[config.mk]
export PLATFORM = asap7
export DESIGN_NAME = cla5_pipe_adder
export DESIGN_NICKNAME = d
export VERILOG_FILES = /design/src/rtl/cla5_pipe_adder.sv
export SDC_FILE = /design/constraint.sdc
export NUM_CORES = 1
export LEC_CHECK = 0
export ABC_AREA = 0
export ABC_CLOCK_PERIOD_IN_PS = 540
export BUFFER_PORTS_ARGS = -buffer_cell BUFx4_ASAP7_75t_R
export CORE_ASPECT_RATIO = 1.25
export CORE_MARGIN = 1.2
export CORE_UTILIZATION = 55
export CORNER = WC
export DETAILED_ROUTE_END_ITERATION = 8
export GPL_ROUTABILITY_DRIVEN = 0
export PLACE_DENSITY = 0.79
export SYNTH_ARGS = -nofsm -noshare
export SYNTH_HDL_FRONTEND = slang
export SYNTH_SLANG_ARGS = --single-unit
[constraint.sdc]
# times in ps, capacitances in fF
create_clock -name clk -period 540 [get_ports clk]
set_clock_uncertainty 10 [all_clocks]
set_input_delay 27 -clock clk [delete_from_list [all_inputs] [get_ports clk]]
set_output_delay 27 -clock clk [all_outputs]
set_load 10 [all_outputs]
[src/rtl/cla5_pipe_adder.sv]
// ============================================================================
//  Module   : cla5_pipe_adder
//  Purpose  : Two-stage valid/ready pipelined 5-bit carry-lookahead adder
//             with registered sum, carry-out and signed overflow.
//  Revision : 1.0  initial release
// ============================================================================
`default_nettype none

module cla5_pipe_adder (
    input  logic       clk,
    input  logic       rst,
    input  logic       in_valid,
    output logic       in_ready,
    input  logic [4:0] a,
    input  logic [4:0] b,
    input  logic       cin,
    output logic       out_valid,
    input  logic       out_ready,
    output logic [4:0] sum,
    output logic       cout,
    output logic       ovf
);

    // S1: operand registers
    logic [4:0] a_q;
    logic [4:0] b_q;
    logic       cin_q;
    logic       v1_q;

    // S2: result registers
    logic [4:0] sum_q;
    logic       cout_q;
    logic       ovf_q;
    logic       v2_q;

    logic       s2_accept;
    logic       in_hs;

    logic [4:0] g;
    logic [4:0] p;
    logic [5:0] c;
    logic [4:0] sum_d;
    logic       cout_d;
    logic       ovf_d;

    assign s2_accept = !v2_q || out_ready;
    assign in_ready  = !v1_q || s2_accept;
    assign in_hs     = in_valid && in_ready;

    assign g = a_q & b_q;
    assign p = a_q ^ b_q;

    // Each carry is a flat sum-of-products so no term depends on a lower carry.
    assign c[0] = cin_q;
    assign c[1] = g[0]
                | (p[0] & cin_q);
    assign c[2] = g[1]
                | (p[1] & g[0])
                | (p[1] & p[0] & cin_q);
    assign c[3] = g[2]
                | (p[2] & g[1])
                | (p[2] & p[1] & g[0])
                | (p[2] & p[1] & p[0] & cin_q);
    assign c[4] = g[3]
                | (p[3] & g[2])
                | (p[3] & p[2] & g[1])
                | (p[3] & p[2] & p[1] & g[0])
                | (p[3] & p[2] & p[1] & p[0] & cin_q);
    assign c[5] = g[4]
                | (p[4] & g[3])
                | (p[4] & p[3] & g[2])
                | (p[4] & p[3] & p[2] & g[1])
                | (p[4] & p[3] & p[2] & p[1] & g[0])
                | (p[4] & p[3] & p[2] & p[1] & p[0] & cin_q);

    assign sum_d  = p ^ c[4:0];
    assign cout_d = c[5];
    assign ovf_d  = c[5] ^ c[4];

    always_ff @(posedge clk) begin
        if (rst) begin
            a_q    <= 5'd0;
            b_q    <= 5'd0;
            cin_q  <= 1'b0;
            v1_q   <= 1'b0;
            sum_q  <= 5'd0;
            cout_q <= 1'b0;
            ovf_q  <= 1'b0;
            v2_q   <= 1'b0;
        end else begin
            if (in_hs) begin
                a_q   <= a;
                b_q   <= b;
                cin_q <= cin;
                v1_q  <= 1'b1;
            end else if (s2_accept) begin
                v1_q  <= 1'b0;
            end

            // S2 only advances when its current result is gone or leaving.
            if (s2_accept) begin
                sum_q  <= sum_d;
                cout_q <= cout_d;
                ovf_q  <= ovf_d;
                v2_q   <= v1_q;
            end
        end
    end

    assign out_valid = v2_q;
    assign sum       = sum_q;
    assign cout      = cout_q;
    assign ovf       = ovf_q;

endmodule

`default_nettype wire

[asap7_excerpts/config.mk]
# Some lines of asap7/config.mk
# The design's config.mk overrides what is set with ?=.
export DONT_USE_CELLS          = *x1p*_ASAP7* *xp*_ASAP7*
export DONT_USE_CELLS          += SDF* ICG*
export IO_PLACER_H             ?= M4
export IO_PLACER_V             ?= M5
export MIN_ROUTING_LAYER       ?= M2
export MIN_CLK_ROUTING_LAYER   ?= M4
export MAX_ROUTING_LAYER       ?= M7
[asap7_excerpts/tech.lef]
# Some lines of asap7/lef/asap7_tech_1x_201209.lef
LAYER M2
  TYPE ROUTING ;
  DIRECTION HORIZONTAL ;
  WIDTH 0.018 ;
  PITCH 0.045 0.036 ;
END M2
LAYER M3
  TYPE ROUTING ;
  DIRECTION VERTICAL ;
  PITCH 0.036 ;
  WIDTH 0.018 ;
END M3
LAYER M4
  TYPE ROUTING ;
  DIRECTION HORIZONTAL ;
  PITCH 0.048 ;
  WIDTH 0.024 ;
END M4
LAYER M5
  TYPE ROUTING ;
  DIRECTION VERTICAL ;
  PITCH 0.048 ;
  WIDTH 0.024 ;
END M5
LAYER M6
  TYPE ROUTING ;
  DIRECTION HORIZONTAL ;
  PITCH 0.064 ;
  WIDTH 0.032 ;
END M6
LAYER M7
  TYPE ROUTING ;
  DIRECTION VERTICAL ;
  PITCH 0.064 ;
  WIDTH 0.032 ;
  TYPE ROUTING ;
  DIRECTION VERTICAL ;
END M7
# Some lines of asap7/lef/asap7sc7p5t_28_R_1x_220121a.lef
SITE asap7sc7p5t
  CLASS CORE ;
  SIZE 0.054 BY 0.270 ;
END asap7sc7p5t
[asap7_excerpts/setRC.tcl]
# Some lines of asap7/setRC.tcl
# kohm/um and fF/um, for estimates until the routed wires are extracted.
set_layer_rc -layer M2 -resistance 4.62311E-02 -capacitance 1.84542E-01
set_layer_rc -layer M3 -resistance 3.63251E-02 -capacitance 1.53955E-01
set_layer_rc -layer M4 -resistance 2.03083E-02 -capacitance 1.89434E-01
set_layer_rc -layer M5 -resistance 1.93005E-02 -capacitance 1.71593E-01
set_layer_rc -layer M6 -resistance 1.18619E-02 -capacitance 1.76146E-01
set_layer_rc -layer M7 -resistance 1.25311E-02 -capacitance 1.47030E-01
set_wire_rc -signal -resistance 3.23151E-02 -capacitance 1.73323E-01
set_wire_rc -clock -resistance 5.13971E-02 -capacitance 1.44549E-01
[asap7_excerpts/cells.lib]
/* An excerpt, not the whole library; the values are those that the flow read. It holds, for a
   selection of cell families, the type with the most total area after synthesis of run 1. Some
   cells of the worst setup path after synthesis of run 1 are included. Some of that path's arcs
   have their delay table, with only the index points near the path's slews and loads. Of an arc's
   conditions, only those that set its delay on the path are kept. All files have the units and
   conditions of the first. Everything else is left out. */
/* asap7/lib/NLDM/asap7sc7p5t_INVBUF_RVT_SS_nldm_220122.lib.gz */
library (asap7sc7p5t_INVBUF_RVT_SS_nldm_211120) {
  delay_model : table_lookup;
  capacitive_load_unit (1,ff);
  leakage_power_unit : "1pW";
  time_unit : "1ps";
  voltage_unit : "1V";
  nom_temperature : 100;
  nom_voltage : 0.63;
  operating_conditions (PVT_0P63V_100C) {
    process : 1;
    temperature : 100;
    voltage : 0.63;
  }
  lu_table_template (delay_template_7x7_x1) {
    variable_1 : input_net_transition;
    variable_2 : total_output_net_capacitance;
  }
  cell (BUFx6f_ASAP7_75t_R) {
    area : 0.1458;
    leakage_power () {
      value : 5657.71;
    }
    pin (Y) {
      direction : output;
      function : "A";
    }
    pin (A) {
      direction : input;
      capacitance : 1.11924;
      rise_capacitance : 1.11924;
      fall_capacitance : 1.11802;
    }
  }
  cell (INVx1_ASAP7_75t_R) {
    area : 0.04374;
    pin (Y) {
      direction : output;
      function : "!A";
      timing () {
        related_pin : "A";
        timing_sense : negative_unate;
        timing_type : combinational;
        cell_fall (delay_template_7x7_x1) {
          index_1 ("20, 40");
          index_2 ("1.44, 2.88, 5.76");
          values ( \
            "17.2632, 24.2587, 38.2193", \
            "23.5335, 31.9242, 45.8725" \
          );
        }
      }
    }
    pin (A) {
      direction : input;
      capacitance : 0.578766;
      rise_capacitance : 0.578766;
      fall_capacitance : 0.578112;
    }
  }
}
/* asap7/lib/NLDM/asap7sc7p5t_OA_RVT_SS_nldm_211120.lib.gz */
library (asap7sc7p5t_OA_RVT_SS_nldm_211120) {
  lu_table_template (delay_template_7x7_x1) {
    variable_1 : input_net_transition;
    variable_2 : total_output_net_capacitance;
  }
  cell (OA211x2_ASAP7_75t_R) {
    area : 0.11664;
    leakage_power () {
      value : 2244.72;
    }
    pin (Y) {
      direction : output;
      function : "(A1 * B * C) + (A2 * B * C)";
    }
    pin (A1) {
      direction : input;
      capacitance : 0.452518;
      rise_capacitance : 0.450054;
      fall_capacitance : 0.452518;
    }
    pin (A2) {
      direction : input;
      capacitance : 0.481403;
      rise_capacitance : 0.481403;
      fall_capacitance : 0.480953;
    }
    pin (B) {
      direction : input;
      capacitance : 0.364942;
      rise_capacitance : 0.364942;
      fall_capacitance : 0.359935;
    }
    pin (C) {
      direction : input;
      capacitance : 0.375156;
      rise_capacitance : 0.375156;
      fall_capacitance : 0.368269;
    }
  }
  cell (OA21x2_ASAP7_75t_R) {
    area : 0.10206;
    pin (Y) {
      direction : output;
      function : "(A1 * B) + (A2 * B)";
      timing () {
        related_pin : "A2";
        timing_sense : positive_unate;
        timing_type : combinational;
        cell_fall (delay_template_7x7_x1) {
          index_1 ("5, 10, 20, 40");
          index_2 ("1.44, 2.88");
          values ( \
            "36.3542, 41.6425", \
            "37.5115, 42.8057", \
            "40.2472, 45.5464", \
            "46.4492, 51.7218" \
          );
        }
      }
    }
    pin (A1) {
      direction : input;
      capacitance : 0.513005;
      rise_capacitance : 0.508331;
      fall_capacitance : 0.513005;
    }
    pin (A2) {
      direction : input;
      capacitance : 0.542924;
      rise_capacitance : 0.542924;
      fall_capacitance : 0.542145;
    }
    pin (B) {
      direction : input;
      capacitance : 0.531608;
      rise_capacitance : 0.531608;
      fall_capacitance : 0.525547;
    }
  }
}
/* asap7/lib/NLDM/asap7sc7p5t_SEQ_RVT_SS_nldm_220123.lib */
library (asap7sc7p5t_SEQ_RVT_SS_nldm_220123) {
  lu_table_template (delay_template_7x7) {
    variable_1 : input_net_transition;
    variable_2 : total_output_net_capacitance;
  }
  cell (DFFHQNx1_ASAP7_75t_R) {
    area : 0.2916;
    leakage_power () {
      value : 3148.24;
    }
    pin (QN) {
      direction : output;
      function : "IQN";
      timing () {
        related_pin : "CLK";
        timing_sense : non_unate;
        timing_type : rising_edge;
        cell_rise (delay_template_7x7) {
          index_1 ("5, 10, 20");
          index_2 ("0.72, 1.44");
          values ( \
            "68.8935, 76.5347", \
            "70.7005, 78.3365", \
            "74.3807, 82.0118" \
          );
        }
      }
    }
    pin (CLK) {
      direction : input;
      capacitance : 0.446638;
      rise_capacitance : 0.446567;
      fall_capacitance : 0.446638;
    }
    pin (D) {
      direction : input;
      capacitance : 0.524726;
      rise_capacitance : 0.524726;
      fall_capacitance : 0.518657;
    }
    ff (IQN,IQNN) {
      clocked_on : "CLK";
      next_state : "!D";
    }
  }
}
/* asap7/lib/NLDM/asap7sc7p5t_SIMPLE_RVT_SS_nldm_211120.lib.gz */
library (asap7sc7p5t_SIMPLE_RVT_SS_nldm_211120) {
  lu_table_template (delay_template_7x7_x1) {
    variable_1 : input_net_transition;
    variable_2 : total_output_net_capacitance;
  }
  cell (FAx1_ASAP7_75t_R) {
    area : 0.20412;
    pin (CON) {
      direction : output;
      function : "(!A * !B) + (!A * !CI) + (!B * !CI)";
      timing () {
        related_pin : "CI";
        timing_sense : negative_unate;
        timing_type : combinational;
        when : "(A * !B)";
        cell_fall (delay_template_7x7_x1) {
          index_1 ("40, 80, 160");
          index_2 ("0.72, 1.44");
          values ( \
            "31.6799, 38.2585", \
            "41.8858, 50.4605", \
            "55.2905, 67.4817" \
          );
        }
      }
    }
    pin (SN) {
      direction : output;
      function : "(A * B * !CI) + (A * !B * CI) + (!A * B * CI) + (!A * !B * !CI)";
    }
    pin (A) {
      direction : input;
      capacitance : 1.68142;
      rise_capacitance : 1.68142;
      fall_capacitance : 1.67812;
    }
    pin (B) {
      direction : input;
      capacitance : 1.83977;
      rise_capacitance : 1.83875;
      fall_capacitance : 1.83977;
    }
    pin (CI) {
      direction : input;
      capacitance : 1.3961;
      rise_capacitance : 1.3915;
      fall_capacitance : 1.3961;
    }
  }
  cell (NOR2x1_ASAP7_75t_R) {
    area : 0.08748;
    pin (Y) {
      direction : output;
      function : "(!A * !B)";
      timing () {
        related_pin : "B";
        timing_sense : negative_unate;
        timing_type : combinational;
        cell_rise (delay_template_7x7_x1) {
          index_1 ("5, 10, 20");
          index_2 ("0.72, 1.44, 2.88");
          values ( \
            "12.1889, 16.9342, 26.1668", \
            "13.4956, 18.2622, 27.5688", \
            "16.5138, 21.2471, 30.6211" \
          );
        }
      }
    }
    pin (A) {
      direction : input;
      capacitance : 0.940205;
      rise_capacitance : 0.913092;
      fall_capacitance : 0.940205;
    }
    pin (B) {
      direction : input;
      capacitance : 0.955654;
      rise_capacitance : 0.955654;
      fall_capacitance : 0.953931;
    }
  }
  cell (XNOR2x2_ASAP7_75t_R) {
    area : 0.16038;
    pin (Y) {
      direction : output;
      function : "(A * B) + (!A * !B)";
      timing () {
        related_pin : "B";
        timing_sense : negative_unate;
        timing_type : combinational;
        when : "!A";
        cell_fall (delay_template_7x7_x1) {
          index_1 ("5, 10, 20");
          index_2 ("1.44, 2.88, 5.76");
          values ( \
            "51.3078, 56.915, 65.9731", \
            "52.9318, 58.5412, 67.5719", \
            "55.9515, 61.5495, 70.5937" \
          );
        }
      }
    }
    pin (A) {
      direction : input;
      capacitance : 0.902191;
      rise_capacitance : 0.901377;
      fall_capacitance : 0.902191;
    }
    pin (B) {
      direction : input;
      capacitance : 0.858791;
      rise_capacitance : 0.858791;
      fall_capacitance : 0.773648;
    }
  }
}
[The excerpt's cells in the synthesized netlist of run 1]
Cells by type
  DFFHQNx1: number 20, area of all instances 5.832 um2
  BUFx6f: number 12, area of all instances 1.750 um2
  OA211x2: number 13, area of all instances 1.516 um2
  INVx1: number 13, area of all instances 0.569 um2
  NOR2x1: number 5, area of all instances 0.437 um2
  FAx1: number 2, area of all instances 0.408 um2
  OA21x2: number 4, area of all instances 0.408 um2
  XNOR2x2: number 2, area of all instances 0.321 um2
  types not in the excerpt (17): number 44, area of all instances 4.782 um2
  total: number 115, area of all instances 16.023 um2

[Worst setup path after synthesis of run 1, arc by arc]
Ideal clock, no wire load.
Launch
  path kind: register to register
  launch clock arrival: 0.0 ps
Arcs
  DFFHQNx1: pins CLK->QN, transitions rise->rise, input slew 0.0 ps, fanout 1, output load 0.58 fF, arc delay 65.6 ps
  INVx1: pins A->Y, transitions rise->fall, input slew 25.9 ps, fanout 2, output load 2.37 fF, arc delay 23.9 ps
  FAx1: pins B->CON, transitions fall->rise, input slew 28.8 ps, fanout 2, output load 2.27 fF, arc delay 58.4 ps
  FAx1: pins CI->CON, transitions rise->fall, input slew 95.9 ps, fanout 1, output load 0.89 fF, arc delay 46.8 ps
  XOR2x2: pins B->Y, transitions fall->rise, input slew 54.3 ps, fanout 1, output load 0.86 fF, arc delay 61.1 ps
  XNOR2x2: pins B->Y, transitions rise->fall, input slew 17.3 ps, fanout 1, output load 0.54 fF, arc delay 51.6 ps
  OA21x2: pins A2->Y, transitions fall->fall, input slew 14.9 ps, fanout 1, output load 0.95 fF, arc delay 37.1 ps
  NOR2x1: pins B->Y, transitions fall->rise, input slew 16.6 ps, fanout 1, output load 0.52 fF, arc delay 14.2 ps
At the end point
  arrival time: 358.6 ps
  data required time: 500.9 ps
  slack: 142.3 ps

==> out/qor.csv, run 1 <==
stage,metric,value,unit
global_routing,grt_overflow,0,
final_layout,drive_gt1_frac,0.514,
worst_hold_path,hold_path_class,in -> reg,
logic_synthesis,synth_nets,132,
route,drt_iter0_markers,21,
route,post_drt_wl_per_cell,1.25,um
logic_synthesis,syn_avg_cell_area,0.139,um2
logic_synthesis,synth-async-reset-ratio,0,
critical_path,cp.required,585,ps
route,via_per_inst,5.38,
power,p_per_area,4380,mW/mm2
critical_path,worstSetupPathType,reg -> reg,
route,drt_first_pass_iters,2,
final_layout,nNetsFinal,156,
final_layout,syn_to_final_growth,16.5,%
logic_synthesis,synth_seq_cells,20,
clocking,cts_buffers,3,
route,vias,968,
floorplanning,fp.dieH,8.43,um
critical_path,cp.buffers_inverters,1,
clocking,post-cts-setup-buffers,0,
power,leakagePower,212,nW
timing,period_needed,410,ps
timing,fin_hold_ws,4.68,ps
place,dpl.hpwl,171,um
floorplanning,top_level_ports,24,
clocking,root_buffer,BUFx2,
critical_path,start_kind,flip-flop,
global_routing,grt_max_degree,20,
clocking,htree_num_levels,1,
place,io_buffers,23,
logic_synthesis,synthCells,115,
timing,tightest_slew,138,ps
route,drcViolationCount,0,
timing,hold_viol,0,
logic_synthesis,yosysWarnings,1,
route,routed_wl,225,um
floorplanning,start_util,0.595,
floorplanning,coreArea,26.9,um2
floorplanning,die_area,61.0,um2
place,dp_slack,129,ps
critical_path,cp_data_arrival_time,455,ps
critical_path,worstPathMaxFanout,2,
logic_synthesis,synth_ff_type,DFFHQNx1,
critical_path,r2r_end,sum[2]$_SDFFE_PP0P_,
critical_path,path_cells,INVx1 -> FAx1 -> FAx1 -> XOR2x2 -> XNOR2x2 -> OA21x2 -> NOR2x1,
logic_synthesis,ys_seq_area_frac,0.364,
timing,rsz0062_at_grt,false,
logic_synthesis,synth.cell_area,16.0,um2
final_layout,final_cell_mix,"23 x BUFx4, 20 x DFFHQNx1, 17 x BUFx2",
worst_hold_path,holdPathStages,3,
clocking,cts_sinks,20,
final_layout,antenna_cells,0,
power,ir_drop,2190,uV
logic_synthesis,ys_types,25,
worst_hold_path,hold_end,out_valid$_SDFFE_PP0P_,
clocking,cts_tree,built,
timing,setup_slack,130,ps
final_layout,layoutNonFillerInstCount,180,
route,drtAntennaViolNets,0,
critical_path,end_kind,flip-flop,
timing,max_freq,2440,MHz
timing,slew_headroom,0.569,
critical_path,rr_worst_depth,7,
clocking,holdBufCountCts,12,
clocking,cts.clk_slew.worst_paths,55,ps
global_routing,grt_use_total,0.0502,
clocking,insertion_delay,70,ps
global_routing,grt_first_pass_wirelength,392,um
critical_path,critPathMostFrequentCell,FAx1,
final_layout,mostFrequentLayoutCell,BUFx4,
clocking,clockBufferDepth,2,
critical_path,r2r_slack,130,ps
critical_path,cp_slowest_cell,DFFHQNx1,
clocking,cts_resized,0,
run,maxCapViolations,0,
floorplanning,core.rowCount,21,
power,power,0.0000817,W
timing,post-route-period-util,0.759,
place,place_inst,162,
critical_path,crit_family,XOR/XNOR gates,
critical_path,critPathMaxStageDelay,84,ps
timing,tns,0,ps
worst_hold_path,hold_start,out_ready,
global_routing,first_global_vias,960,
status,status,"complete, no violations",
timing,slew_viol_final,0,
critical_path,reg2reg_from,b_q[0]$_SDFFE_PP0P_,
timing,setup_viol,0,
floorplanning,die_w,7.23,um
==> metrics by stage <==
stage           util  cell area [um2]
5_1_grt        0.693             18.7
4_1_cts        0.687             18.5
3_3_place_gp   0.644             17.4
2_1_floorplan      -             16.0
6_report       0.693             18.7
3_5_place_dp   0.644             17.4
==> worst reg2reg max path, stage delays in order, from the launching register on <==
cell      delay (ps)
DFFHQNx1          84
INVx1             25
FAx1              62
FAx1              49
XOR2x2            62
XNOR2x2           52
OA21x2            37
NOR2x1            15
==> state kept, by name (all words and copies together), names as in the netlist <==
signal,flops
v1_q,1
out_valid,1
cout,1
ovf,1
a_q,5
cin_q,1
b_q,5
sum,5
==> per-layer routing <==
metal	GRT usage	wire, um	vias up
M5	0.0261	12	0
M1	-	-	414
M3	0.0959	108	39
M6	0	0	0
M4	0.0217	17	14
M2	0.104	87	501
M7	0	0	-
==> area by class of cell <==
| class | instances | area, um2 |
|---|---|---|
| fill | 152 | 8.28 |
| multi-input combinational | 64 | 7.38 |
| sequential | 20 | 5.83 |
| timing repair buffer | 37 | 3.37 |
| tap | 42 | 1.22 |
| inverter | 13 | 0.569 |
| clock buffer | 3 | 0.219 |
| clock inverter | 1 | 0.0729 |
==> worst max path at each step <==
stage	startpoint	to	slack, ps	cells past startpoint
3_3_place_gp	b_q[0]$_SDFFE_PP0P_	sum[2]$_SDFFE_PP0P_	137	7
6_report	b_q[0]$_SDFFE_PP0P_	sum[2]$_SDFFE_PP0P_	130	7
4_1_cts	b_q[0]$_SDFFE_PP0P_	sum[2]$_SDFFE_PP0P_	126	7
2_1_floorplan	b_q[0]$_SDFFE_PP0P_	sum[2]$_SDFFE_PP0P_	142	7
3_5_place_dp	b_q[0]$_SDFFE_PP0P_	sum[2]$_SDFFE_PP0P_	129	7
5_1_grt	b_q[0]$_SDFFE_PP0P_	sum[2]$_SDFFE_PP0P_	115	7
==> Yosys cell counts, types with 3 or more instances <==
cell / n / share of area
XOR2x2: 3 / 0.030
BUFx2: 4 / 0.018
OR3x1: 3 / 0.016
AO21x1: 5 / 0.027
NAND2x1: 10 / 0.055
OR2x2: 3 / 0.016
OA211x2: 13 / 0.095
INVx1: 13 / 0.035
DFFHQNx1: 20 / 0.36
NOR2x1: 5 / 0.027
BUFx6f: 12 / 0.11
OA21x2: 4 / 0.025
==> kinds of logic after synthesis <==
group,synth area share
AND/OR/NAND/NOR,0.140
AO/OA/AOI/OAI,0.228
buffers and inverters,0.176
adder cells (fa/ha/maj),0.0419
flip-flops,0.364
XOR/XNOR,0.0500
==> report_power, final <==
part           switching [W]  internal [W]  total (W)  leakage (nW)
logic              0.0000126     0.0000128  0.0000255           152
clock network      0.0000107    0.00000513  0.0000158          3.89
registers         0.00000227     0.0000380  0.0000403          56.3
total              0.0000255     0.0000559  0.0000817           212
(Power assumes the default switching activity.)
==> inputs of run 2 (changes only) <==
ABC_CLOCK_PERIOD_IN_PS = 360   (was 540)
CORE_UTILIZATION = 49   (was 55)
PLACE_DENSITY = 0.75   (was 0.79)
clock period = 360 ps   (was 540 ps; I/O delays follow)
==> out/qor.csv, run 2 (synthesis gave the netlist of run 1 again) <==
stage,metric,value,unit,change
timing,max_freq,2480,MHz,was 2440 MHz
route,drcViolationCount,0,,unchanged
final_layout,final_cell_mix,"28 x BUFx2, 23 x BUFx4, 20 x DFFHQNx1",,"was 23 x BUFx4, 20 x DFFHQNx1, 17 x BUFx2"
global_routing,grt_use_total,0.0464,,was 0.0502
worst_hold_path,hold_path_class,in -> reg,,unchanged
place,io_buffers,23,,unchanged
timing,period_needed,404,ps,was 410 ps
power,p_comb_frac,0.324,,was 0.313
floorplanning,top_level_ports,24,,unchanged
power,p_int,0.0000850,W,was 0.0000559 W
clocking,cts_tree,built,,unchanged
final_layout,syn_to_final_growth,22.5,%,was 16.5%
clocking,root_buffer,BUFx2,,unchanged
power,seqPwrFrac,0.484,,was 0.493
critical_path,worstPathMaxFanout,2,,unchanged
timing,setup_viol,5,,was 0
final_layout,final_util,0.629,,was 0.693
status,violations,negative setup slack,,
timing,rsz0062_at_grt,true,,was false
timing,post-route-period-util,1.12,,was 0.759
final_layout,drive_gt1_frac,0.570,,was 0.514
floorplanning,coreArea,31.2,um2,was 26.9 um2
global_routing,grt_overflow,0,,unchanged
route,drtAntennaViolNets,0,,unchanged
critical_path,cp.required,404,ps,was 585 ps
timing,tightest_slew,118,ps,was 138 ps
critical_path,end_kind,flip-flop,,unchanged
power,p_switching,0.0000392,W,was 0.0000255 W
place,dpl.hpwl,182,um,was 171 um
power,ir_drop,3830,uV,was 2190 uV
route,drt_iter0_markers,20,,was 21
final_layout,nNetsFinal,167,,was 156
final_layout,antenna_cells,0,,unchanged
timing,slew_viol_final,0,,unchanged
power,power,0.000124,W,was 0.0000817 W
final_layout,n_fill_cell,162,,was 152
route,via_per_inst,5.26,,was 5.38
power,leakagePower,229,nW,was 212 nW
timing,tns,-119,ps,was 0 ps
timing,slew_headroom,0.632,,was 0.569
floorplanning,start_util,0.514,,was 0.595
floorplanning,core.rowCount,23,,was 21
critical_path,worstSetupPathType,reg -> reg,,unchanged
floorplanning,die_w,7.51,um,was 7.23 um
global_routing,first_global_vias,1016,,was 960
clocking,insertion_delay,70,ps,about the same
final_layout,mostFrequentLayoutCell,BUFx2,,was BUFx4
power,p_clk_frac,0.192,,was 0.194
global_routing,grt_first_pass_wirelength,409,um,was 392 um
status,status,finished with violations,,"was complete, no violations"
route,post_drt_wl_per_cell,1.23,um,was 1.25 um
clocking,cts_sinks,20,,unchanged
floorplanning,die_area,66.1,um2,was 61.0 um2
power,switching_share,0.315,,was 0.313
clocking,cts_buffers,3,,unchanged
global_routing,grt_max_degree,20,,unchanged
route,drt_first_pass_iters,2,,unchanged
place,dp_slack,-42.7,ps,was 129 ps
timing,hold_viol,0,,unchanged
clocking,htree_num_levels,1,,unchanged
clocking,clockBufferDepth,2,,unchanged
run,maxCapViolations,0,,unchanged
clocking,cts.clk_slew.worst_paths,53,ps,was 55 ps
critical_path,cp_data_arrival_time,448,ps,was 455 ps
critical_path,start_kind,flip-flop,,unchanged
floorplanning,fp.dieH,8.79,um,was 8.43 um
power,p_per_area,6340,mW/mm2,was 4380 mW/mm2
route,vias,1026,,was 968
route,routed_wl,239,um,was 225 um
timing,setup_slack,-43.9,ps,was 130 ps
-- run 2: cell count changes in the layout (fill, tap and decap cells not counted) --
| cell | delta |
|---|---|
| INVx2 | +3 |
| INVx1 | -3 |
| BUFx2 | +11 |
-- run 2: metrics by stage --
step                      cell area (um2)  std cells  hold WS [ps]
after CTS                            19.5        193         0.736
final                                19.6        195          2.50
after global routing                 19.6        195          1.53
after floorplan                      16.0        115          15.0
after detailed placement             17.8        170          45.4
after global placement               17.8        170          44.9
-- run 2: final timing paths --
path                             from                  end  slack [ps]  cells past startpoint
setup / recovery  a_q[0]$_SDFFE_PP0P_  sum[2]$_SDFFE_PP0P_         -44                      7
hold / removal              out_ready  sum[2]$_SDFFE_PP0P_           2                      4
setup reg to reg  a_q[0]$_SDFFE_PP0P_  sum[2]$_SDFFE_PP0P_         -44                      7
hold reg to reg     cout$_SDFFE_PP0P_    cout$_SDFFE_PP0P_          81                      1
-- run 2: worst max-delay path, cell delays in order (launching register included) --
cell and delay (ps):
DFFHQNx1 89, INVx2 20, FAx1 61, FAx1 45, XOR2x2 59, XNOR2x2 52
OA21x2 38, NOR2x1 15
-- run 2: power by group through the flow --
stage / clock, W / sequential (W) / combinational [W]
after CTS: 0.0000243 / 0.0000602 / 0.0000403
after detailed placement: 0 / 0.0000624 / 0.0000372
after global routing: 0.0000259 / 0.0000605 / 0.0000420
after floorplan: 0 / 0.0000623 / 0.0000342
final: 0.0000239 / 0.0000602 / 0.0000403
after global placement: 0 / 0.0000623 / 0.0000368
-- run 2: routing by layer --
layer | up-vias | track usage | routed length [um]
M4 | 16 | 0.0173 | 14
M2 | 539 | 0.0875 | 89
M5 | 0 | 0.0228 | 12
M3 | 35 | 0.0978 | 122
M1 | 436 | - | -
M7 | - | 0 | 0
M6 | 0 | 0 | 0
-- run 2: area by class of cell --
class	count	area, um2	area share
Tap cell	46	1.34	0.0684
Multi-Input combinational cell	64	7.38	0.376
Inverter	13	0.612	0.0312
Timing Repair Buffer	48	4.17	0.212
Clock buffer	3	0.219	0.0111
Sequential cell	20	5.83	0.297
Clock inverter	1	0.0729	0.00371
-- run 2: repair_timing --
action,in CTS,in global routing
setup endpoints to repair,6,7
cloned,0,0
gates resized for setup,2,0
setup buffers,2,2
pin swaps,4,3
hold endpoints to repair,16,0
hold buffers,17,0
==> inputs of run 3 (changes only) <==
ABC_AREA = not set   (was 0)
CORE_UTILIZATION = 36   (was 49)
PLACE_DENSITY = 0.58   (was 0.75)
==> out/qor.csv, run 3 (synthesis gave the netlist of run 1 again) <==
stage,metric,value,unit,change
global_routing,grt_overflow,0,,unchanged
final_layout,mostFrequentLayoutCell,BUFx2,,unchanged
final_layout,final_cell_mix,"30 x BUFx2, 22 x BUFx4, 20 x DFFHQNx1",,"was 28 x BUFx2, 23 x BUFx4, 20 x DFFHQNx1"
critical_path,cp_slowest_cell,DFFHQNx1,,unchanged
status,violations,negative setup slack,,unchanged
worst_hold_path,hold_path_class,in -> reg,,unchanged
floorplanning,die_w,8.37,um,was 7.51 um
timing,setup_slack,-36.2,ps,was -43.9 ps
power,p_clk_frac,0.208,,was 0.192
timing,post-route-period-util,1.10,,was 1.12
final_layout,drive_gt1_frac,0.576,,was 0.570
power,seqPwrFrac,0.472,,was 0.484
route,drt_first_pass_iters,3,,was 2
floorplanning,fp.dieH,9.86,um,was 8.79 um
clocking,cts.clk_slew.worst_paths,53,ps,about the same
floorplanning,top_level_ports,24,,unchanged
clocking,htree_num_levels,1,,unchanged
final_layout,syn_to_final_growth,25.2,%,was 22.5%
global_routing,grtUsagem4,0.0163,,was 0.0173
global_routing,gr-usage-m2,0.0870,,was 0.0875
global_routing,first_global_vias,1081,,was 1016
critical_path,cp.required,404,ps,about the same
power,p_comb_frac,0.320,,was 0.324
timing,period_needed,396,ps,was 404 ps
place,io_buffers,23,,unchanged
power,leakagePower,232,nW,was 229 nW
global_routing,m3_usage,0.0789,,was 0.0978
route,routed_wl,247,um,was 239 um
floorplanning,die_area,82.5,um2,was 66.1 um2
power,switching_share,0.305,,was 0.315
place,dpl.hpwl,192,um,was 182 um
power,p_int,0.0000883,W,was 0.0000850 W
critical_path,cp_data_arrival_time,441,ps,was 448 ps
power,power,0.000127,W,was 0.000124 W
clocking,root_buffer,BUFx2,,unchanged
timing,max_freq,2520,MHz,was 2480 MHz
timing,tightest_slew,122,ps,was 118 ps
run,maxCapViolations,0,,unchanged
route,drt_iter0_markers,12,,was 20
floorplanning,start_util,0.373,,was 0.514
clocking,cts_sinks,20,,unchanged
power,ir_drop,3150,uV,was 3830 uV
route,vias,1018,,was 1026
timing,rsz0062_at_grt,true,,unchanged
critical_path,end_kind,flip-flop,,unchanged
clocking,cts_buffers,3,,unchanged
power,p_switching,0.0000389,W,was 0.0000392 W
critical_path,worstSetupPathType,reg -> reg,,unchanged
global_routing,grt_first_pass_wirelength,444,um,was 409 um
status,status,finished with violations,,unchanged
critical_path,critPathMostFrequentCell,FAx1,,unchanged
route,drtAntennaViolNets,0,,unchanged
critical_path,worstPathMaxFanout,2,,unchanged
clocking,clockBufferDepth,2,,unchanged
route,via_per_inst,4.97,,was 5.26
global_routing,grt_max_degree,20,,unchanged
global_routing,grt.busiest_layer,M2,,was M3
power,p_per_area,6350,mW/mm2,was 6340 mW/mm2
timing,setup_viol,5,,unchanged
route,drcViolationCount,0,,unchanged
floorplanning,coreArea,42.9,um2,was 31.2 um2
floorplanning,core.rowCount,27,,was 23
clocking,cts_tree,built,,unchanged
timing,slew_viol_final,0,,unchanged
critical_path,path_cells,INVx2 -> FAx1 -> FAx1 -> XOR2x2 -> XNOR2x2 -> OA21x2 -> NOR2x1,,unchanged
place,dp_slack,-38.4,ps,was -42.7 ps
critical_path,start_kind,flip-flop,,unchanged
timing,hold_viol,0,,unchanged
route,post_drt_wl_per_cell,1.20,um,was 1.23 um
timing,slew_headroom,0.620,,was 0.632
final_layout,antenna_cells,0,,unchanged
final_layout,nNetsFinal,169,,was 167
global_routing,grt_use_total,0.0411,,was 0.0464
critical_path,critPathMaxStageDelay,89,ps,about the same
clocking,insertion_delay,68,ps,was 70 ps
## run 3: changes by cell type in the layout (fill, tap and decap cells not counted), sizes merged
cell and delta:
BUF +3, INV -1
## run 3: path summary, 6_finish.rpt
path	slack (ps)	cells past startpoint	endpoint	startpoint
max	-36	7	sum[2]$_SDFFE_PP0P_	a_q[0]$_SDFFE_PP0P_
min	17	4	sum[2]$_SDFFE_PP0P_	rst
max reg2reg	-36	7	sum[2]$_SDFFE_PP0P_	a_q[0]$_SDFFE_PP0P_
min reg2reg	79	1	cout$_SDFFE_PP0P_	cout$_SDFFE_PP0P_
## run 3: layer usage
metal  wire length [um]  up-vias
M7                    0        -
M4                   15       15
M5                   13        0
M3                  119       32
M1                    -      440
M6                    0        0
M2                   99      531
## run 3: critical path, delay by kind of cell (launching register included)
family | cells | cell delay (ps)
flops | 1 | 89
simple gates | 1 | 15
xor+xnor | 2 | 111
fa+ha+maj | 2 | 100
compound gates | 1 | 37
buf+inv | 1 | 20
## run 3: timing repair
action                                  4_1_cts  5_1_grt
endpoints found under the hold margin        16        1
pin swaps                                     1        2
hold buffers                                 17        1
endpoints found under the setup margin        6        6
setup buffers                                 3        1
resized for setup                             2        1
## run 3: power by group through the flow
stage               Combinational (W)  Clock [W]  Sequential, W
floorplan                   0.0000342          0      0.0000623
global placement            0.0000372          0      0.0000623
detailed placement          0.0000375          0      0.0000624
CTS                         0.0000408  0.0000270      0.0000602
global route                0.0000428  0.0000288      0.0000606
finish                      0.0000408  0.0000265      0.0000602
## run 3: layout make-up
type,instances,area [um2]
fillers,236,22.8
multi-input cells,64,7.38
flip-flops and latches,20,5.83
repair buffers,50,4.33
well taps,54,1.57
inverters,13,0.612
clock buffers,4,0.335
## run 3: metrics by stage
step,hold WS [ps],setup TNS [ps],utilization,cells,cell area (um2)
2_1_floorplan,15.0,-227,-,115,16.0
3_3_place_gp,45.4,-67.9,0.421,179,18.1
3_5_place_dp,46.1,-84.4,0.421,179,18.1
4_1_cts,0.131,-107,0.464,203,19.9
5_1_grt,11.6,-154,0.468,205,20.1
6_report,17.2,-75.6,0.468,205,20.1
